Note: the PDK is modified. The flow below ran on IHP SG13G2 with a modified .lib file, in which the cells' delays, pin capacitances and power were randomly rescaled. The results are therefore not those of the original IHP SG13G2. The other PDK files (.lef, .gds, wire RC) are unchanged.

--- config.mk ---
export PLATFORM = ihp-sg13g2
export DESIGN_NAME = alu_issue_flat
export DESIGN_NICKNAME = d
export VERILOG_FILES = /design/src/rtl/alu_issue_if.sv /design/src/rtl/alu_issue.sv /design/src/flat_wrapper.sv
export SDC_FILE = /design/constraint.sdc
export NUM_CORES = 1
export LEC_CHECK = 0
export ABC_AREA = 1
export BUFFER_PORTS_ARGS = -buffer_cell sg13g2_buf_2
export CAP_MARGIN = 40
export CORE_MARGIN = 22
export CORE_UTILIZATION = 29
export CTS_BUF_LIST = sg13g2_buf_2 sg13g2_buf_4 sg13g2_buf_8
export DETAILED_ROUTE_END_ITERATION = 16
export LIB_FILES = /design/modified/sg13g2_stdcell_typ_1p20V_25C.lib
export MAX_ROUTING_LAYER = Metal4
export PLACE_DENSITY_LB_ADDON = 0.12
export SYNTH_ARGS = -nofsm -noshare
export SYNTH_HDL_FRONTEND = slang
export SYNTH_SLANG_ARGS = --single-unit
--- constraint.sdc ---
create_clock -name clk -period 2.2 [get_ports clk]
set_input_delay 0.44 -clock clk [delete_from_list [all_inputs] [get_ports clk]]
set_output_delay 0.44 -clock clk [all_outputs]
set_load 0.005 [all_outputs]
--- src/rtl/alu_issue_if.sv ---
// alu_issue_if: request/response handshake bundle between decode, alu_issue and writeback.
interface alu_issue_if #(
  parameter int XLEN = 32,
  parameter int SEQW = 4
);
  logic            in_valid;
  logic            in_ready;
  logic [1:0]      in_aluop;
  logic [2:0]      in_funct3;
  logic            in_funct7b5;
  logic [XLEN-1:0] in_a;
  logic [XLEN-1:0] in_b;
  logic            out_valid;
  logic            out_ready;
  logic [XLEN-1:0] out_result;
  logic            out_zero;
  logic            out_err;
  logic [SEQW-1:0] out_seq;
  modport master (
    output in_valid, in_aluop, in_funct3, in_funct7b5, in_a, in_b, out_ready,
    input  in_ready, out_valid, out_result, out_zero, out_err, out_seq
  );
  modport slave (
    input  in_valid, in_aluop, in_funct3, in_funct7b5, in_a, in_b, out_ready,
    output in_ready, out_valid, out_result, out_zero, out_err, out_seq
  );
endinterface

--- src/rtl/alu_issue.sv ---
// alu_issue: two-stage issue/retire front end driving the combinational rv32i alu.
module alu_issue #(
  parameter int XLEN = 32,
  parameter int SEQW = 4
) (
  input  logic            clk,
  input  logic            rst_n,
  alu_issue_if.slave      bus,
  output logic [3:0]      alu_op_o,
  output logic [XLEN-1:0] alu_i1_o,
  output logic [XLEN-1:0] alu_i2_o,
  input  logic [XLEN-1:0] alu_out_i,
  input  logic            alu_zero_i
);
  logic [3:0]      dec_op, op_q, op_d;
  logic            dec_err, r_ok, adv, accept;
  logic            s1_valid_q, s1_valid_d, s1_err_q, s1_err_d;
  logic            out_valid_q, out_valid_d, zero_q, zero_d, err_q, err_d;
  logic [SEQW-1:0] seq_q, seq_d, s1_seq_q, s1_seq_d, out_seq_q, out_seq_d;
  logic [XLEN-1:0] i1_q, i1_d, i2_q, i2_d, res_q, res_d;

  assign adv          = s1_valid_q && (!out_valid_q || bus.out_ready);
  assign bus.in_ready = !s1_valid_q || adv;
  assign accept       = bus.in_valid && bus.in_ready;

  always_comb begin
    r_ok    = (bus.in_funct3 inside {3'b111, 3'b110, 3'b000}) || (bus.in_funct3 == 3'b010 && !bus.in_funct7b5);
    dec_err = bus.in_aluop == 2'b11 || (bus.in_aluop == 2'b10 && !r_ok);
    dec_op  = dec_err ? 4'd0 : bus.in_aluop == 2'b00 ? 4'd2 : bus.in_aluop == 2'b01 ? 4'd6 :
              bus.in_funct3 == 3'b111 ? 4'd0 : bus.in_funct3 == 3'b110 ? 4'd1 :
              bus.in_funct3 == 3'b010 ? 4'd7 : bus.in_funct7b5 ? 4'd6 : 4'd2;
  end

  // ALU operand registers only load on accept so the alu inputs stay quiet when idle
  always_comb begin
    s1_valid_d  = accept || (s1_valid_q && !adv);
    op_d        = accept ? dec_op : op_q;
    i1_d        = accept ? bus.in_a : i1_q;
    i2_d        = accept ? bus.in_b : i2_q;
    s1_err_d    = accept ? dec_err : s1_err_q;
    s1_seq_d    = accept ? seq_q : s1_seq_q;
    seq_d       = accept ? seq_q + 1'b1 : seq_q;
    out_valid_d = adv || (out_valid_q && !bus.out_ready);
    res_d       = adv ? (s1_err_q ? '0 : alu_out_i) : res_q;
    zero_d      = adv ? (s1_err_q || alu_zero_i) : zero_q;
    err_d       = adv ? s1_err_q : err_q;
    out_seq_d   = adv ? s1_seq_q : out_seq_q;
  end

  always_ff @(posedge clk) begin
    if (!rst_n) begin
      s1_valid_q  <= 1'b0;
      op_q        <= '0;
      i1_q        <= '0;
      i2_q        <= '0;
      s1_err_q    <= 1'b0;
      s1_seq_q    <= '0;
      seq_q       <= '0;
      out_valid_q <= 1'b0;
      res_q       <= '0;
      zero_q      <= 1'b0;
      err_q       <= 1'b0;
      out_seq_q   <= '0;
    end else begin
      s1_valid_q  <= s1_valid_d;
      op_q        <= op_d;
      i1_q        <= i1_d;
      i2_q        <= i2_d;
      s1_err_q    <= s1_err_d;
      s1_seq_q    <= s1_seq_d;
      seq_q       <= seq_d;
      out_valid_q <= out_valid_d;
      res_q       <= res_d;
      zero_q      <= zero_d;
      err_q       <= err_d;
      out_seq_q   <= out_seq_d;
    end
  end

  assign alu_op_o       = op_q;
  assign alu_i1_o       = i1_q;
  assign alu_i2_o       = i2_q;
  assign bus.out_valid  = out_valid_q;
  assign bus.out_result = res_q;
  assign bus.out_zero   = zero_q;
  assign bus.out_err    = err_q;
  assign bus.out_seq    = out_seq_q;
endmodule
--- src/flat_wrapper.sv ---
// flat-port wrapper written by rule: the top's interface ports become plain ports
module alu_issue_flat 
#(
  parameter int XLEN = 32,
  parameter int SEQW = 4
)
  (clk, rst_n, alu_op_o, alu_i1_o, alu_i2_o, alu_out_i, alu_zero_i, bus_in_valid, bus_in_aluop, bus_in_funct3, bus_in_funct7b5, bus_in_a, bus_in_b, bus_out_ready, bus_in_ready, bus_out_valid, bus_out_result, bus_out_zero, bus_out_err, bus_out_seq);
  alu_issue_if #(.XLEN(XLEN), .SEQW(SEQW)) bus_i ();
  input  logic clk;
  input  logic rst_n;
  output logic [3:0] alu_op_o;
  output logic [XLEN-1:0] alu_i1_o;
  output logic [XLEN-1:0] alu_i2_o;
  input  logic [XLEN-1:0] alu_out_i;
  input  logic alu_zero_i;
  input wire logic [$bits(bus_i.in_valid)-1:0] bus_in_valid;
  input wire logic [$bits(bus_i.in_aluop)-1:0] bus_in_aluop;
  input wire logic [$bits(bus_i.in_funct3)-1:0] bus_in_funct3;
  input wire logic [$bits(bus_i.in_funct7b5)-1:0] bus_in_funct7b5;
  input wire logic [$bits(bus_i.in_a)-1:0] bus_in_a;
  input wire logic [$bits(bus_i.in_b)-1:0] bus_in_b;
  input wire logic [$bits(bus_i.out_ready)-1:0] bus_out_ready;
  output wire logic [$bits(bus_i.in_ready)-1:0] bus_in_ready;
  output wire logic [$bits(bus_i.out_valid)-1:0] bus_out_valid;
  output wire logic [$bits(bus_i.out_result)-1:0] bus_out_result;
  output wire logic [$bits(bus_i.out_zero)-1:0] bus_out_zero;
  output wire logic [$bits(bus_i.out_err)-1:0] bus_out_err;
  output wire logic [$bits(bus_i.out_seq)-1:0] bus_out_seq;
  assign bus_i.in_valid = bus_in_valid;
  assign bus_i.in_aluop = bus_in_aluop;
  assign bus_i.in_funct3 = bus_in_funct3;
  assign bus_i.in_funct7b5 = bus_in_funct7b5;
  assign bus_i.in_a = bus_in_a;
  assign bus_i.in_b = bus_in_b;
  assign bus_i.out_ready = bus_out_ready;
  assign bus_in_ready = bus_i.in_ready;
  assign bus_out_valid = bus_i.out_valid;
  assign bus_out_result = bus_i.out_result;
  assign bus_out_zero = bus_i.out_zero;
  assign bus_out_err = bus_i.out_err;
  assign bus_out_seq = bus_i.out_seq;
  alu_issue #(.XLEN(XLEN), .SEQW(SEQW)) u_core (.clk(clk), .rst_n(rst_n), .bus(bus_i), .alu_op_o(alu_op_o), .alu_i1_o(alu_i1_o), .alu_i2_o(alu_i2_o), .alu_out_i(alu_out_i), .alu_zero_i(alu_zero_i));
endmodule
--- ihp-sg13g2_excerpts/config.mk ---
# From ihp-sg13g2/config.mk (excerpt)
# The design's config.mk overrides what is set with ?=.
export DONT_USE_CELLS += \
sg13g2_lgcp_1 \
sg13g2_sighold \
sg13g2_slgcp_1 \
sg13g2_dfrbp_2
export CORE_MARGIN ?= 17.5
export PLACE_DENSITY ?= 0.65
export MIN_ROUTING_LAYER    ?= Metal2
export MAX_ROUTING_LAYER    ?= Metal5
--- ihp-sg13g2_excerpts/tech.lef ---
# From ihp-sg13g2/lef/sg13g2_tech.lef (excerpt)
LAYER Metal1
  TYPE ROUTING ;
  DIRECTION HORIZONTAL ;
  PITCH 0.42 ;
  WIDTH 0.16 ;
END Metal1
LAYER Metal2
  TYPE ROUTING ;
  DIRECTION VERTICAL ;
  PITCH 0.48 ;
  WIDTH 0.20 ;
END Metal2
LAYER Metal3
  TYPE ROUTING ;
  DIRECTION HORIZONTAL ;
  PITCH 0.42 ;
  WIDTH 0.20 ;
END Metal3
LAYER Metal4
  TYPE ROUTING ;
  DIRECTION VERTICAL ;
  PITCH 0.48 ;
  WIDTH 0.20 ;
END Metal4
LAYER Metal5
  TYPE ROUTING ;
  DIRECTION HORIZONTAL ;
  PITCH 0.42 ;
  WIDTH 0.20 ;
END Metal5
# From ihp-sg13g2/lef/sg13g2_stdcell.lef (excerpt)
SITE CoreSite
  CLASS CORE ;
  SIZE 0.48 BY 3.78 ;
END CoreSite
--- ihp-sg13g2_excerpts/setRC.tcl ---
# From ihp-sg13g2/setRC.tcl (excerpt)
# Resistance in kohm and capacitance in pF, per um of wire. Final timing uses extracted values instead.
set_layer_rc -layer Metal2 -resistance 2.53519E-03 -capacitance 1.69121E-04
set_layer_rc -layer Metal3 -resistance 1.54329E-03 -capacitance 1.82832E-04
set_layer_rc -layer Metal4 -resistance 6.31424E-04 -capacitance 1.66454E-04
set_layer_rc -layer Metal5 -resistance 6.84051E-04 -capacitance 8.57431E-05
set_wire_rc -signal -resistance 2.07259E-03 -capacitance 1.73072E-04
set_wire_rc -clock -resistance 2.48603E-03 -capacitance 1.44812E-04
--- ihp-sg13g2_excerpts/modified/cells.lib ---
/* modified .lib: these are not the original PDK's values */
/* Excerpt of the modified library that the flow read. It holds, for a selection of cell families,
   the type with the most total area after synthesis of the first run. Some cells of the worst setup
   path after synthesis of the first run are included. Delay tables are given for some arcs of that
   path, cut to the rows and columns near its slews and loads. Of an arc's conditions, only those
   that set its delay on the path are kept. Further tables are examples, with their first few index
   points only. Everything else is left out. */
/* /design/modified/sg13g2_stdcell_typ_1p20V_25C.lib (modified) */
library (sg13g2_stdcell_typ_1p20V_25C) {
  delay_model : table_lookup;
  capacitive_load_unit (1,pf);
  leakage_power_unit : "1pW";
  time_unit : "1ns";
  voltage_unit : "1V";
  input_threshold_pct_fall : 50;
  input_threshold_pct_rise : 50;
  nom_voltage : 1.2;
  output_threshold_pct_fall : 50;
  output_threshold_pct_rise : 50;
  slew_lower_threshold_pct_fall : 20;
  slew_lower_threshold_pct_rise : 20;
  slew_upper_threshold_pct_fall : 80;
  slew_upper_threshold_pct_rise : 80;
  power_lut_template (POWER_7x7ds1) {
    variable_1 : input_transition_time;
    variable_2 : total_output_net_capacitance;
  }
  lu_table_template (TIMING_DELAY_7x7ds1) {
    variable_1 : input_net_transition;
    variable_2 : total_output_net_capacitance;
  }
  power_lut_template (passive_POWER_7x1ds1) {
    variable_1 : input_transition_time;
  }
  cell (sg13g2_a21oi_2) {
    area : 14.5152;
    cell_leakage_power : 409.813;
    pin (Y) {
      direction : "output";
      function : "!((A1*A2)+B1)";
      max_capacitance : 0.6;
      timing () {
        related_pin : "B1";
        timing_sense : negative_unate;
        timing_type : combinational;
        when : "(A1 * !A2)";
        cell_rise (TIMING_DELAY_7x7ds1) {
          index_1 ("0.0186, 0.0966");
          index_2 ("0.001, 0.0468");
          values ( \
            "0.0414052, 0.182514", \
            "0.0680359, 0.218807" \
          );
        }
      }
    }
    pin (A1) {
      direction : "input";
      capacitance : 0.00406913;
      rise_capacitance : 0.00403068;
      fall_capacitance : 0.00410757;
    }
    pin (A2) {
      direction : "input";
      capacitance : 0.0042562;
      rise_capacitance : 0.00431995;
      fall_capacitance : 0.00419244;
    }
    pin (B1) {
      direction : "input";
      capacitance : 0.00394808;
      rise_capacitance : 0.00404716;
      fall_capacitance : 0.00384899;
    }
  }
  cell (sg13g2_buf_16) {
    area : 45.36;
    cell_leakage_power : 2202.77;
    pin (X) {
      direction : "output";
      function : "A";
      max_capacitance : 4.8;
      timing () {
        related_pin : "A";
        timing_sense : positive_unate;
        timing_type : combinational;
        cell_rise (TIMING_DELAY_7x7ds1) {
          index_1 ("0.0186, 0.0966");
          index_2 ("0.001, 0.3744, 0.624");
          values ( \
            "0.0559696, 0.129942, 0.174003", \
            "0.09361, 0.168776, 0.212744" \
          );
        }
      }
    }
    pin (A) {
      direction : "input";
      capacitance : 0.0129579;
      rise_capacitance : 0.0131752;
      fall_capacitance : 0.0127406;
    }
  }
  cell (sg13g2_dfrbpq_1) {
    area : 48.9888;
    cell_leakage_power : 617.724;
    pin (Q) {
      direction : "output";
      function : "IQ";
      max_capacitance : 0.3;
      timing () {
        related_pin : "CLK";
        timing_sense : non_unate;
        timing_type : rising_edge;
        cell_rise (TIMING_DELAY_7x7ds1) {
          index_1 ("0.0186, 0.0966, 0.174");
          index_2 ("0.001, 0.0234, 0.039");
          values ( \
            "0.165691, 0.234849, 0.280764", \
            "0.205516, 0.275284, 0.321322", \
            "0.232725, 0.302365, 0.348391" \
          );
        }
      }
    }
    pin (CLK) {
      direction : "input";
      capacitance : 0.00216035;
      rise_capacitance : 0.00231609;
      fall_capacitance : 0.00197865;
      internal_power () {
        rise_power (passive_POWER_7x1ds1) {
          index_1 ("0.0186, 0.0966");
          values ( \
            "0.0149132, 0.0143917" \
          );
        }
      }
    }
    pin (D) {
      direction : "input";
      capacitance : 0.0011073;
      rise_capacitance : 0.00109943;
      fall_capacitance : 0.00111518;
    }
    pin (RESET_B) {
      direction : "input";
      capacitance : 0.00396759;
      rise_capacitance : 0.00397534;
      fall_capacitance : 0.00396114;
    }
    ff (IQ,IQN) {
      clear : "RESET_B'";
      clocked_on : "CLK";
      next_state : "D";
    }
  }
  cell (sg13g2_inv_1) {
    area : 5.4432;
    cell_leakage_power : 131.047;
    pin (Y) {
      direction : "output";
      function : "!(A)";
      max_capacitance : 0.3;
      internal_power () {
        related_pin : "A";
        rise_power (POWER_7x7ds1) {
          index_1 ("0.0186, 0.0966, 0.174");
          index_2 ("0.001, 0.0234");
          values ( \
            "0.00280898, 0.00361218", \
            "0.00280815, 0.00316507", \
            "0.00314759, 0.00306203" \
          );
        }
      }
    }
    pin (A) {
      direction : "input";
      capacitance : 0.00246601;
      rise_capacitance : 0.00251051;
      fall_capacitance : 0.00242151;
    }
  }
  cell (sg13g2_inv_4) {
    area : 10.8864;
    pin (Y) {
      direction : "output";
      function : "!(A)";
      max_capacitance : 1.2;
      timing () {
        related_pin : "A";
        timing_sense : negative_unate;
        timing_type : combinational;
        cell_rise (TIMING_DELAY_7x7ds1) {
          index_1 ("0.0186, 0.0966");
          index_2 ("0.001, 0.0936, 0.156");
          values ( \
            "0.0130338, 0.0658395, 0.0996965", \
            "0.0242315, 0.0989227, 0.13409" \
          );
        }
      }
    }
    pin (A) {
      direction : "input";
      capacitance : 0.00965015;
      rise_capacitance : 0.00982318;
      fall_capacitance : 0.00947703;
    }
  }
  cell (sg13g2_nand2_1) {
    area : 7.2576;
    cell_leakage_power : 82.8705;
    pin (Y) {
      direction : "output";
      function : "!(A*B)";
      max_capacitance : 0.3;
    }
    pin (A) {
      direction : "input";
      capacitance : 0.00251076;
      rise_capacitance : 0.00254705;
      fall_capacitance : 0.00247447;
    }
    pin (B) {
      direction : "input";
      capacitance : 0.00259096;
      rise_capacitance : 0.00269355;
      fall_capacitance : 0.00248837;
    }
  }
  cell (sg13g2_nand2_2) {
    area : 10.8864;
    pin (Y) {
      direction : "output";
      function : "!(A*B)";
      max_capacitance : 0.6;
      timing () {
        related_pin : "A";
        timing_sense : negative_unate;
        timing_type : combinational;
        cell_rise (TIMING_DELAY_7x7ds1) {
          index_1 ("0.0186, 0.0966, 0.174");
          index_2 ("0.001, 0.0468");
          values ( \
            "0.0132891, 0.0563505", \
            "0.0253317, 0.0840788", \
            "0.0311505, 0.105926" \
          );
        }
      }
    }
    pin (A) {
      direction : "input";
      capacitance : 0.00486471;
      rise_capacitance : 0.00494527;
      fall_capacitance : 0.00478416;
    }
    pin (B) {
      direction : "input";
      capacitance : 0.00497042;
      rise_capacitance : 0.00517851;
      fall_capacitance : 0.00476234;
    }
  }
  cell (sg13g2_nor2_1) {
    area : 7.2576;
    cell_leakage_power : 87.8989;
    pin (Y) {
      direction : "output";
      function : "!(A+B)";
      max_capacitance : 0.3;
      timing () {
        related_pin : "A";
        timing_sense : negative_unate;
        timing_type : combinational;
        cell_rise (TIMING_DELAY_7x7ds1) {
          index_1 ("0.0186, 0.0966, 0.174");
          index_2 ("0.001, 0.0234, 0.039");
          values ( \
            "0.0289441, 0.119313, 0.18126", \
            "0.0452713, 0.140788, 0.202943", \
            "0.0541429, 0.159525, 0.222474" \
          );
        }
      }
    }
    pin (A) {
      direction : "input";
      capacitance : 0.00270621;
      rise_capacitance : 0.00268084;
      fall_capacitance : 0.00273157;
    }
    pin (B) {
      direction : "input";
      capacitance : 0.00259796;
      rise_capacitance : 0.00266357;
      fall_capacitance : 0.00253235;
    }
  }
  cell (sg13g2_o21ai_1) {
    area : 9.072;
    cell_leakage_power : 249.481;
    pin (Y) {
      direction : "output";
      function : "!((A1+A2)*B1)";
      max_capacitance : 0.3;
      timing () {
        related_pin : "A2";
        timing_sense : negative_unate;
        timing_type : combinational;
        cell_fall (TIMING_DELAY_7x7ds1) {
          index_1 ("0.0186, 0.0966");
          index_2 ("0.001, 0.0234");
          values ( \
            "0.0306715, 0.104265", \
            "0.0488012, 0.131618" \
          );
        }
      }
      internal_power () {
        related_pin : "B1";
        rise_power (POWER_7x7ds1) {
          index_1 ("0.0186, 0.0966, 0.174");
          index_2 ("0.001, 0.0234");
          values ( \
            "0.00243386, 0.00317192", \
            "0.00221345, 0.00283272", \
            "0.00242654, 0.00262483" \
          );
        }
      }
    }
    pin (A1) {
      direction : "input";
      capacitance : 0.00343898;
      rise_capacitance : 0.00353346;
      fall_capacitance : 0.0033445;
    }
    pin (A2) {
      direction : "input";
      capacitance : 0.00340741;
      rise_capacitance : 0.00359809;
      fall_capacitance : 0.00321673;
    }
    pin (B1) {
      direction : "input";
      capacitance : 0.00327382;
      rise_capacitance : 0.00336561;
      fall_capacitance : 0.00318203;
    }
  }
  cell (sg13g2_tiehi) {
    area : 7.2576;
    cell_leakage_power : 76.0666;
    pin (L_HI) {
      direction : "output";
      function : "1";
    }
  }
  cell (sg13g2_xnor2_1) {
    area : 14.5152;
    cell_leakage_power : 257.092;
    pin (Y) {
      direction : "output";
      function : "!(A^B)";
      max_capacitance : 0.3;
      timing () {
        related_pin : "A";
        timing_sense : non_unate;
        timing_type : combinational;
        cell_rise (TIMING_DELAY_7x7ds1) {
          index_1 ("0.0186, 0.0966");
          index_2 ("0.001, 0.0234, 0.039");
          values ( \
            "0.0473246, 0.162181, 0.240422", \
            "0.0712859, 0.190167, 0.268725" \
          );
        }
      }
    }
    pin (A) {
      direction : "input";
      capacitance : 0.00550935;
      rise_capacitance : 0.00554188;
      fall_capacitance : 0.00547683;
    }
    pin (B) {
      direction : "input";
      capacitance : 0.00498654;
      rise_capacitance : 0.00500742;
      fall_capacitance : 0.00496567;
    }
  }
}
Results with the modified .lib:
# Word-level counts from Yosys, hierarchy flattened

Cells that the tools add are included.

Output and inout port bits: 108
Logic and storage cells: 49
Input bits: 107
Register bits: 117

Muxes and demuxes: 8
Reductions and logical operators: 22
Eq/ne operators: 6
$add $sub $neg: 1

Operator list:

| kind                                                             | count |
|---|---|
| 32-bit two-way mux                                               | 1 |
| 4-bit two-way mux                                                | 6 |
| 1-bit logical OR                                                 | 7 |
| 3-bit == test (second input constant)                            | 2 |
| 1-bit logical AND                                                | 6 |
| 1-bit logical NOT                                                | 6 |
| 4-bit by 1-bit adder with 4-bit output (second input constant)   | 1 |
| 2-bit == test (second input constant)                            | 2 |
| 3-bit by 2-bit == test with 1-bit output (second input constant) | 1 |
| 3-bit logical NOT                                                | 1 |
| 3-bit two-way mux                                                | 1 |
| 3-bit nonzero test                                               | 1 |
| 2-bit by 1-bit == test with 1-bit output (second input constant) | 1 |
| 2-bit logical NOT                                                | 1 |

# Depth between registers and ports, before layout

Gate-level depths: netlist of the first run.

Word-level depth: 7
Depth in mapped cells: 10
Gate-level depth less buffers: 9

# Least setup slack after synthesis of the first run

No wires, ideal clock.

Path kind: input to register
Start: input port bus_out_ready
End: register u_core.i1_q[10], in the netlist u_core.alu_i1_o[10]
Setup time: 0.127 ns
Arrival: 0.857 ns
Cell stages on the path: 8
Buffers on the path: 3
Required time: 2.073 ns
Setup slack: 1.215 ns
Cell sequence: inv_4 > nand3_1 > nand2_2 > buf_16 > buf_16 > buf_16 > o21ai_1 > a21oi_2

Longest elaborated chain between the ends: 4

Ends and longest elaborated chain:

| what                 | line               | source |
|---|---|---|
| from (decl)          | flat_wrapper.sv:22 | `input wire logic [$bits(bus_i.out_ready)-1:0] bus_out_ready;` |
| 1-bit logical OR     | alu_issue.sv:22    | `assign adv = s1_valid_q && (!out_valid_q \|\| bus.out_ready);` |
| 1-bit logical AND    | alu_issue.sv:22    |  |
| 1-bit logical OR     | alu_issue.sv:23    | `assign bus.in_ready = !s1_valid_q \|\| adv;` |
| via bus_in_ready     | flat_wrapper.sv:23 | `output wire logic [$bits(bus_i.in_ready)-1:0] bus_in_ready;` |
| 1-bit logical AND    | alu_issue.sv:24    | `assign accept = bus.in_valid && bus.in_ready;` |
| to (signal assigned) | alu_issue.sv:67    | `i1_q <= i1_d;` |
| to (decl)            | alu_issue.sv:20    | `logic [XLEN-1:0] i1_q, i1_d, i2_q, i2_d, res_q, res_d;` |

The timed path passes the listed nets, and every way through them passes these cells.
A chain may end at the register's enable or synchronous reset.

# Worst setup path after layout of the first run

Start: input port bus_out_ready
End: register u_core.i2_q[8], in the netlist u_core.alu_i2_o[8]

Longest elaborated chain between the ends: 4

Ends and longest elaborated chain:

| what                 | line            | source |
|---|---|---|
| 1-bit logical OR     | alu_issue.sv:22 |  |
| 1-bit logical AND    | alu_issue.sv:22 |  |
| 1-bit logical OR     | alu_issue.sv:23 |  |
| 1-bit logical AND    | alu_issue.sv:24 |  |
| to (signal assigned) | alu_issue.sv:68 | `i2_q <= i2_d;` |
| to (decl)            | alu_issue.sv:20 |  |

Every way passes these cells.

# Use of the excerpt's cells after synthesis of the first run

Cells by type:

| library cell                  | count | area of all instances (sq um) |
|---|---|---|
| dfrbpq_1                      | 116   | 5682.7 |
| o21ai_1                       | 98    | 889.1 |
| inv_1                         | 130   | 707.6 |
| a21oi_2                       | 43    | 624.2 |
| nand2_1                       | 71    | 515.3 |
| buf_16                        | 7     | 317.5 |
| nor2_1                        | 21    | 152.4 |
| nand2_2                       | 3     | 32.7 |
| inv_4                         | 2     | 21.8 |
| xnor2_1                       | 1     | 14.5 |
| tiehi                         | 1     | 7.3 |
| types not in the excerpt (14) | 88    | 1015.8 |
| total                         | 581   | 9980.8 |

# Cell delays on the worst setup path before layout of the first run

No wires, ideal clock.

Path kind: input to register
Input arrival: 0.4400 ns

Arcs:

| library cell | arc     | transitions  | input transition (ns) | output load (pF) | cell delay (ns) | output arrival (ns) |
|---|---|---|---|---|---|---|
| inv_4        | A to Y  | fall to rise | 0.0000                | 0.0075           | 0.0137          | 0.4537 |
| nand3_1      | A to Y  | rise to fall | 0.0094                | 0.0098           | 0.0610          | 0.5147 |
| nand2_2      | A to Y  | fall to rise | 0.0696                | 0.0132           | 0.0353          | 0.5501 |
| buf_16       | A to X  | rise to rise | 0.0298                | 0.0357           | 0.0683          | 0.6183 |
| buf_16       | A to X  | rise to rise | 0.0234                | 0.1022           | 0.0783          | 0.6966 |
| buf_16       | A to X  | rise to rise | 0.0392                | 0.0360           | 0.0729          | 0.7695 |
| o21ai_1      | A2 to Y | rise to fall | 0.0239                | 0.0038           | 0.0413          | 0.8109 |
| a21oi_2      | B1 to Y | fall to rise | 0.0320                | 0.0011           | 0.0463          | 0.8572 |

Arrival: 0.8572 ns
Required time: 2.0725 ns
Setup slack: 1.2154 ns

Results with the modified .lib:
==> results.md, run 1 <==
* CTS Hold Bufs at 0
* Mux cell area share after synthesis at 0%
* Metal4 Wirelength at 46 µm
* Die Area at 52680 µm²
* Critical path origin: bus_out_ready
* Synth cell types at 25
* Top cells by area, synth: dfrbpq_1 (57%), o21ai_1 (8.9%), inv_1 (7.1%), a21oi_2 (6.3%), nand2_1 (5.2%)
* Fmax at 855.3 MHz
* RSZ-0062 raised after global routing: no
* LEAKAGE at 1760 nW
* Post-CTS setup buffer count at 0
* Port-buffer cells at 213
* Gate Count Post-Synth at 581
* Initial Util at 29.69%
* Finished Layout Cells at 989
* Sink Count at 116
* CP peak stage delay at 0.21 ns
* Skew-Pair Late Insertion Delay at 0.27 ns
* Vias in the first global route at 5057
* Metal2 Wirelength at 11200 µm
* Synthesized area per cell at 17.18 µm²
* FF-to-FF Start: u_core.s1_valid_q
* Cts bufs inserted at 49
* Main combinational cell family by area after synthesis: compound AO/OA/AOI/OAI gates
* Arr. time, crit path at 1.31 ns
* Hold path startpoint: u_core.bus.out_seq[0]
* Area delta synth->final at 36.08%
* Core area at 33620 µm²
* WL final at 22580 µm
* CTS H-Tree Depth at 5
* Vias/cell at 4.535
* Final setup violation count at 0
* Final GP Congestion at 0.6952
* I/O pins at 215
* Fin Setup TNS at 0 ns
* DRC errors left at 0
* Peak VDD IR at 0.008791 V
* Clk pwr share at 41.0%
* Root buffer selected by CTS: buf_8
* Critical path type: input pin to register
* Cell Pwr Density at 571.9 nW/µm²
* Comb pwr share at 6.3%
* Sequential share of the synthesized area at 56.94%
* Layout Nets at 1086
* Metal3 Wirelength at 11330 µm
* DR WL/cell at 22.83 µm
* Fill cells at 2197
* Die height at 229.5 µm
* Max-fanout violation count at 1
* Tap Count at 0
* Initial antenna violation count at 0
* Critical-path cell with the highest stage delay: buf_1
* DP Cell Count at 928
* Final Hold Fails at 0
* GRT Residual Overflow at 0
* Crit-path most repeated cell: buf_1
* Crit path time final at 1.169 ns
* Row Count at 48
* Sequential share of power at 52.8%
* Max-Cap Viols at 0
* Crit Path Max Fanout at 8
* Yosys top cell area share at 56.94%
* Final Skew at 0.002466 ns
* DRT antenna net count at 0
* Violated checks: max-fanout violations
* Worst-path clk slew at 0.02 ns
* Chip Width at 229.5 µm
* Post_cts resized at 0
* Simple-gate share of the synthesized area at 9.053%
* Largest net degree at the start of global routing at 17
* CTS tree: done
* Switching share of total power at 11.29%
* Power Internal at 0.006889 W
* Worst slew pin tran at 0.1920 ns
* Number of register bits inferred by synthesis at 116
* Final critical-path share of the clock period at 53.14%
* Compound-Gate Fraction of Synth Area at 18.36%
* 1st-pass router iterations at 4
* Status: finished, violations left
* Max-slew violation count at 0
* XOR/XNOR share of the synthesized area at 0.1454%
* Hold Path Class: register to register
* Crit path launch type: input pin
* CP Cell Sequence: buf_2, inv_4, nand3_1, nand2_2, buf_1, buf_1, buf_1, o21ai_1, a21oi_2
* Warnings from Yosys at 1
* CP Data Required Time at 2.35 ns
* Routed vias at 4485
* N_diodes at 0
* First-pass GRT wire length at 33570 µm
* Post-DP HPWL at 18100 µm
* Initial DRC Count at 127
* Largest area contributor in the netlist: dfrbpq_1
* Fin Hold WS at 0.2772 ns
* Ratio of cells with drive above 1 in the final layout at 31.75%
* Sw power at 0.0008767 W
* All-Layer GR Usage at 8.062%
* Worst setup EP type: register
* Synthesized cell area at 9981 µm²
* Highest routed layer: Metal4
* Max-slew headroom at 92.34%
* Max Root-Sink Buffers at 3
## power groups by stage
stage | Sequential, W | Clock (W) | Combinational (W)
finish | 0.00410 | 0.00318 | 0.000489
global route | 0.00411 | 0.00336 | 0.000549
CTS | 0.00410 | 0.00325 | 0.000497
detailed placement | 0.00413 | 0 | 0.000495
global placement | 0.00412 | 0 | 0.000497
floorplan | 0.00412 | 0 | 0.000294
## layer usage
metal | global-route usage [%] | up-vias
Metal1 | - | 2593
Metal2 | 12.82 | 1888
Metal3 | 10.63 | 4
Metal4 | 0 | 0
Metal5 | - | -
## worst max-delay path, delay by kind of cell
kind | cells | cell delay, ns
buf+inv | 5 | 0.61
simple gates | 2 | 0.13
compound gates | 2 | 0.12
## stage by stage
| stage | utilization [%] | setup WS, ns | area, µm² | power (W) |
|---|---|---|---|---|
| final | 40.40 | 1.031 | 13580 | 0.007767 |
| after global routing | 40.40 | 0.9228 | 13580 | 0.008020 |
| after CTS | 40.40 | 1.038 | 13580 | 0.007842 |
| after detailed placement | 36.77 | 0.7372 | 12360 | 0.004621 |
| after global placement | 36.77 | 0.7472 | 12360 | 0.004622 |
| after floorplan | - | 1.215 | 10820 | 0.004416 |
## placed cells by master (no fill, tap or decap), drive strengths merged
master / n
dfrbpq: 116
o21ai: 98
tiehi: 116
nand2: 74
nor2b: 3
nor2: 22
xnor2: 1
nand2b: 5
buf: 318
nor3: 6
a21oi: 71
nand3: 6
nand4: 1
a22oi: 6
inv: 145
tielo: 1
## state kept, by name, indices dropped and copies added, names as in the netlist
name / count
u_core.alu_op_o: 3
u_core.bus.out_valid: 1
u_core.alu_i2_o: 32
u_core.s1_seq_q: 4
u_core.bus.out_seq: 4
u_core.alu_i1_o: 32
u_core.s1_err_q: 1
u_core.seq_q: 4
u_core.bus.out_result: 32
u_core.bus.out_err: 1
u_core.s1_valid_q: 1
u_core.bus.out_zero: 1
## worst paths after layout
path / endpoint / depth (start not counted) / slack (ns)
max: u_core.alu_i2_o[8] / 9 / 1.03
min: u_core.bus.out_seq[0] / 2 / 0.28
max reg2reg: u_core.alu_i2_o[8] / 7 / 1.06
min reg2reg: u_core.bus.out_seq[0] / 2 / 0.28
## cell families (layout without fill, tap and decap cells)
| kind of cell | count (synthesis) | after routing |
|---|---|---|
| simple gates | 117 | 117 |
| xor+xnor | 1 | 1 |
| flops | 116 | 116 |
| other cells | 2 | 117 |
| buf+inv | 170 | 463 |
| compound gates | 175 | 175 |
## layout make-up
cell class | instances | area [µm²] | share of cell area (%)
Clock inverter | 12 | 65.32 | 0.4809
Multi-Input combinational cell | 293 | 2751 | 20.25
Timing Repair Buffer | 269 | 2342 | 17.25
Tie cell | 117 | 849.1 | 6.252
Inverter | 133 | 736.6 | 5.423
Sequential cell | 116 | 5683 | 41.84
Clock buffer | 49 | 1156 | 8.509
## cells in the mapped netlist
| cell | number |
|---|---|
| tiehi | 1 |
| dfrbpq_1 | 116 |
| inv_1 | 130 |
| inv_2 | 1 |
| buf_2 | 7 |
| nor2b_1 | 3 |
| nand2b_1 | 5 |
| a21oi_2 | 43 |
| nand2_1 | 71 |
| a22oi_1 | 6 |
| nand3_1 | 6 |
| xnor2_1 | 1 |
| nor3_1 | 6 |
| buf_4 | 5 |
| nor2_2 | 1 |
| buf_16 | 7 |
| nand4_1 | 1 |
| tielo | 1 |
| a21oi_1 | 28 |
| inv_4 | 2 |
| nor2_1 | 21 |
| buf_1 | 5 |
| buf_8 | 13 |
| nand2_2 | 3 |
| o21ai_1 | 98 |
Note: power is estimated with default switching activity, not from simulation.
==> run 2: changes to the inputs <==
ABC_AREA = 0   (was 1)
clock period = 1 ns   (was 2.2 ns; I/O delays follow)
Results with the modified .lib:
==> run 2 against run 1 <==
- first-iteration DRC count is 28% lower
- clock power grew 120%
- the flow still finishes with violations (max-fanout violations)
- critical path depth down 2
- worst setup slack got worse by 0.96 ns
- via count grew 3.3%
- final cell count decreased by 1.3%
- clock-buffer cell count unchanged
- clock skew grew 0.0030 ns
- global-route usage grew 0.77 points
- die area decreased by 4.9%
==> results.md, run 2 <==
* Max Root-Sink Buffers at 3
* Synth top cells by count: nand2_1 (141), dfrbpq_1 (116), a21oi_1 (103), nor2_1 (41)
* DRT antenna net count at 0
* Peak VDD IR at 0.01869 V
* Die Area at 50090 µm²
* Power after layout at 0.01689 W
* Commonest cells after routing, fill and taps aside: buf_2 (246), nand2_1 (141), dfrbpq_1 (116), tiehi (116), a21oi_1 (103)
* Ratio of cells with drive above 1 in the final layout at 30.53%
* Max-fanout violation count at 1
* 1st-pass router iterations at 4
* Skew-Pair Late Insertion Delay at 0.28 ns
* All-Layer GR Usage at 8.831%
* Final worst setup slack at 0.06843 ns
* Cts bufs inserted at 49
* Final core occ at 42.29%
* Crit path launch type: register
* Area delta synth->final at 43.87%
* Row Count at 47
* Largest area contributor in the netlist: dfrbpq_1
* Post-DP HPWL at 19000 µm
* Critical path type: register to register
* Switching share of total power at 10.98%
* Die height at 223.8 µm
* Simple-gate share of the synthesized area at 19.30%
* Number of register bits inferred by synthesis at 116
* First-pass GRT wire length at 35870 µm
* Post-CTS setup buffer count at 0
* Root buffer selected by CTS: buf_8
* Cell Pwr Density at 1252 nW/µm²
* Sw power at 0.001855 W
* Sink Count at 116
* Vias/cell at 4.745
* WL final at 23600 µm
* Final setup violation count at 0
* Violated checks: max-fanout violations
* Top cells by area, synth: dfrbpq_1 (61%), nand2_1 (11%), a21oi_1 (10%), nor3_1 (3.5%), nor2_1 (3.2%)
* Gate Count Post-Synth at 550
* CTS Hold Bufs at 0
* Fmax at 1073 MHz
* I/O pins at 215
* Core area at 31890 µm²
* Main combinational cell family by area after synthesis: simple AND/OR/NAND/NOR gates
* Initial DRC Count at 92
* Crit Path Max Fanout at 8
* Vias in the first global route at 5154
* Initial Util at 29.39%
* Synthesized cell area at 9375 µm²
* Layout Nets at 1073
* Worst setup EP type: register
* Sequential share of power at 52.8%
* XOR/XNOR share of the synthesized area at 0.6193%
* CTS tree: done
* Max-slew violation count at 0
* Comb pwr share at 5.7%
* DRC errors left at 0
* Synth cell types at 26
* Initial antenna violation count at 0
* Worst slew pin tran at 0.1765 ns
* Ys flop type: dfrbpq_1
* Compound-Gate Fraction of Synth Area at 10.61%
* Port-buffer cells at 213
* LEAKAGE at 1622 nW
* Crit path time final at 0.9316 ns
* Arr. time, crit path at 1.08 ns
* RSZ-0062 raised after global routing: no
* Max-slew headroom at 92.96%
* Commonest non-fill, non-tap cell in the layout: buf_2
* Final Skew at 0.005458 ns
* Synthesized area per cell at 17.05 µm²
* Max-Cap Viols at 0
* Power Internal at 0.01503 W
* Worst-path clk slew at 0.02 ns
* Fin Setup TNS at 0 ns
* Routed vias at 4631
* Count leader, synth: nand2_1
* Clk pwr share at 41.5%
* DP Worst Slack at -0.01894 ns
* Tap Count at 0
* CP Data Required Time at 1.15 ns
* Largest net degree at the start of global routing at 17
* Sequential share of the synthesized area at 60.62%
* DR WL/cell at 24.18 µm
* Chip Width at 223.8 µm
* GRT Residual Overflow at 0
* Final critical-path share of the clock period at 93.16%
* Final GP Congestion at 0.7561
* Warnings from Yosys at 1
* N_diodes at 0
* DP Area at 12240 µm²
* Hold Path Class: input pin to register
* CTS H-Tree Depth at 5
* Final Hold Fails at 0
* Finished Cell Area at 13490 µm²
* Yosys top cell area share at 60.62%
* Status: finished, violations left
* Mux cell area share after synthesis at 0.9677%
## run 2: cell type report
cell class | count | area, µm²
Tie cell | 117 | 849.1
Clock buffer | 49 | 1156
Timing Repair Buffer | 292 | 2580
Sequential cell | 116 | 5683
Inverter | 37 | 203.2
Clock inverter | 12 | 65.32
Multi-Input combinational cell | 353 | 2952
Fill cell | 2023 | 18410
## run 2: layer usage
| layer | vias to the layer above | share of wire [%] | GRT usage, % | routed length [µm] |
|---|---|---|---|---|
| Metal1 | 2594 | - | - | - |
| Metal2 | 2023 | 49 | 14.23 | 11660 |
| Metal3 | 14 | 50 | 11.43 | 11840 |
| Metal4 | 0 | 0.40 | 0.07849 | 94 |
| Metal5 | - | 0 | - | 0 |
## run 2: power by group through the flow
stage,Clock (W),Combinational [W],Sequential [W]
floorplan,0,0.000449,0.00897
global placement,0,0.000967,0.00898
detailed placement,0,0.000966,0.00898
CTS,0.00710,0.000969,0.00892
global route,0.00737,0.00108,0.00893
finish,0.00701,0.000965,0.00892
## run 2: what timing repair did
item                                   CTS  global route
gates resized for setup                  0            10
setup endpoints to repair                0            30
endpoints found under the hold margin    0             0
## run 2: worst paths after layout
kind                         to  cells after the start          startpoint  slack, ns
max             u_core.seq_q[1]                      7   u_core.s1_valid_q       0.07
min          u_core.alu_i2_o[1]                      3         bus_in_b[1]       0.08
max reg2reg     u_core.seq_q[1]                      7   u_core.s1_valid_q       0.07
min reg2reg  u_core.alu_i1_o[2]                      2  u_core.alu_i1_o[2]       0.28
## run 2: stage by stage
stage / hold WS (ns) / std cells
after global placement: 0.2699 / 915
after CTS: 0.05478 / 976
after global routing: 0.05013 / 976
after floorplan: 0.2659 / 665
final: 0.07741 / 976
after detailed placement: 0.2752 / 915
## run 2: critical path: stages (launching register included)
cell and delay [ns]:
dfrbpq_1 0.20, nand3b_1 0.04, and2_1 0.14, buf_2 0.15, buf_2 0.11, nand2_1 0.05
xor2_1 0.08, nor2_1 0.03
## run 2: logic make-up after synthesis
group	after synthesis
simple gates	235
flops	116
compound gates	109
buf+inv	79
mux	5
xor+xnor	4
other cells	2
==> run 3: changes to the inputs <==
ABC_AREA = 1   (was 0)
CORE_ASPECT_RATIO = 0.6   (was not set)
CORE_MARGIN = not set   (was 22)
Results with the modified .lib:
==> run 3 against run 2 <==
- the flow still finishes with violations (max-fanout violations)
- flip-flop and latch count stayed put
- first-iteration DRC count is 16% lower
- clock power hardly changed
- clock skew is 0.0027 ns lower
- worst setup slack better by 0.062 ns
- power is 1.5% higher
- non-clock buffer count is 16 lower
- largest power group unchanged
- routed wire length is 6.8% lower
- combinational power is 14% higher
- global-route usage is 0.56 points lower
- highest routed layer unchanged
- sequential share of layout area is 0.58 points lower
==> results.md, run 3 (same netlist as run 1, synthesis figures left out) <==
* Metal2 Wirelength at 11570 µm
* Max Root-Sink Buffers at 3
* CTS H-Tree Depth at 5
* Worst setup EP type: register
* Final core occ at 40.91%
* Max-Cap Viols at 0
* Peak VDD IR at 0.01867 V
* GRT Residual Overflow at 0
* Arr. time, crit path at 1.01 ns
* DRC errors left at 0
* Final setup violation count at 0
* Final GP Congestion at 0.6687
* Chip Width at 274.5 µm
* Post-CTS setup buffer count at 0
* Post_cts resized at 0
* Ratio of cells with drive above 1 in the final layout at 33.63%
* DR WL/cell at 22.07 µm
* 1st-pass router iterations at 4
* RSZ-0062 raised after global routing: no
* Crit Path Max Fanout at 8
* LEAKAGE at 1744 nW
* DRT antenna net count at 0
* FF-to-FF Start: u_core.bus.out_valid
* Core area at 33430 µm²
* Initial antenna violation count at 0
* Commonest non-fill, non-tap cell in the layout: buf_2
* Area delta synth->final at 37.03%
* Commonest cells after routing, fill and taps aside: buf_2 (235), inv_1 (142), dfrbpq_1 (116), tiehi (116), o21ai_1 (98)
* Max-fanout violation count at 1
* DP Area at 12450 µm²
* Port-buffer cells at 213
* Row Count at 37
* I/O pins at 215
* Layout Nets at 1093
* Worst-path clk slew at 0.02 ns
* Vias in the first global route at 5019
* N_diodes at 0
* Critical path buffers and inverters at 2
* Metal4 Wirelength at 11 µm
* Status: finished, violations left
* Cts bufs inserted at 49
* Root buffer selected by CTS: buf_8
* Die height at 178.7 µm
* Tap Count at 0
* Final Skew at 0.002761 ns
* Sink Count at 116
* Final critical-path share of the clock period at 86.93%
* Critical-path cell with the highest stage delay: dfrbpq_1
* WL final at 21990 µm
* Critical path type: register to register
* Finished Cell Area at 13680 µm²
* Initial DRC Count at 77
* Initial Util at 29.85%
* CP Cell Sequence: nand3_1, nand2_2, buf_2, buf_1, o21ai_1, a21oi_1
* Violated checks: max-fanout violations
* Post-DP HPWL at 17750 µm
* Fmax at 1150 MHz
* Hold Path Class: input pin to register
* Critical path origin: u_core.bus.out_valid
* Largest net degree at the start of global routing at 17
* First-pass GRT wire length at 33240 µm
* Cell Pwr Density at 1253 nW/µm²
* Routed vias at 4532
* Vias/cell at 4.550
* Hold path startpoint: alu_zero_i
* Final Hold Fails at 0
* CP Data Required Time at 1.14 ns
* CTS Hold Bufs at 0
* Worst path top cell family by delay: buffers and inverters
* Skew-Pair Late Insertion Delay at 0.27 ns
* Finished Layout Cells at 996
* All-Layer GR Usage at 8.276%
* Metal3 Wirelength at 10400 µm
* CTS tree: done
* DP Cell Count at 935
* Die Area at 49050 µm²
* Max-slew headroom at 93.47%
* Crit path time final at 0.8693 ns
* CP peak stage delay at 0.21 ns
* Power after layout at 0.01713 W
* Worst slew pin tran at 0.1638 ns
* Max-slew violation count at 0
* Crit path launch type: register
run 3: path summary, 6_finish.rpt:
| check | slack [ns] | endpoint | cells after the start |
|---|---|---|---|
| hold reg to reg | 0.28 | u_core.bus.out_seq[3] | 2 |
| hold / removal | 0.10 | u_core.bus.out_zero | 3 |
| setup / recovery | 0.13 | u_core.alu_i1_o[0] | 6 |
| setup reg to reg | 0.13 | u_core.alu_i1_o[0] | 6 |
run 3: layer usage:
layer / track usage [%] / share of wire [%] / up-vias
Metal1: - / - / 2605
Metal2: 13.50 / 53 / 1917
Metal5: - / 0 / -
Metal3: 10.58 / 47 / 10
Metal4: 0 / 0.050 / 0
run 3: per-stage QoR:
stage          hold WS [ns]  TNS [ns]  setup slack (ns)
6_report             0.1008         0            0.1307
2_1_floorplan        0.2617         0            0.2554
5_1_grt             0.06897         0          0.001414
3_3_place_gp         0.2723         0           0.03760
4_1_cts             0.07902         0           0.03197
3_5_place_dp         0.2716  -0.02216          -0.02041
run 3: worst register-to-register path, delay by kind of cell (launching register included):
kind / cells / stage delay, ns
buffers and inverters: 2 / 0.26
flip-flops: 1 / 0.21
AND/OR/NAND/NOR: 2 / 0.14
AO/OA/AOI/OAI: 2 / 0.13
run 3: area by class of cell:
cell class              instances  area (µm²)
inverters                     133       736.6
clock buffers                  49        1156
fillers                      2153       19760
repair buffers                276        2437
tie cells                     117       849.1
flip-flops and latches        116        5683
multi-input cells             293        2751
clock inverters                12       65.32
run 3: power by group:
group	internal, W	total (W)	switching (W)
registers	0.00894	0.00901	0.0000792
clock network	0.00560	0.00702	0.00142
logic	0.000643	0.00110	0.000453
total	0.0152	0.0171	0.00195
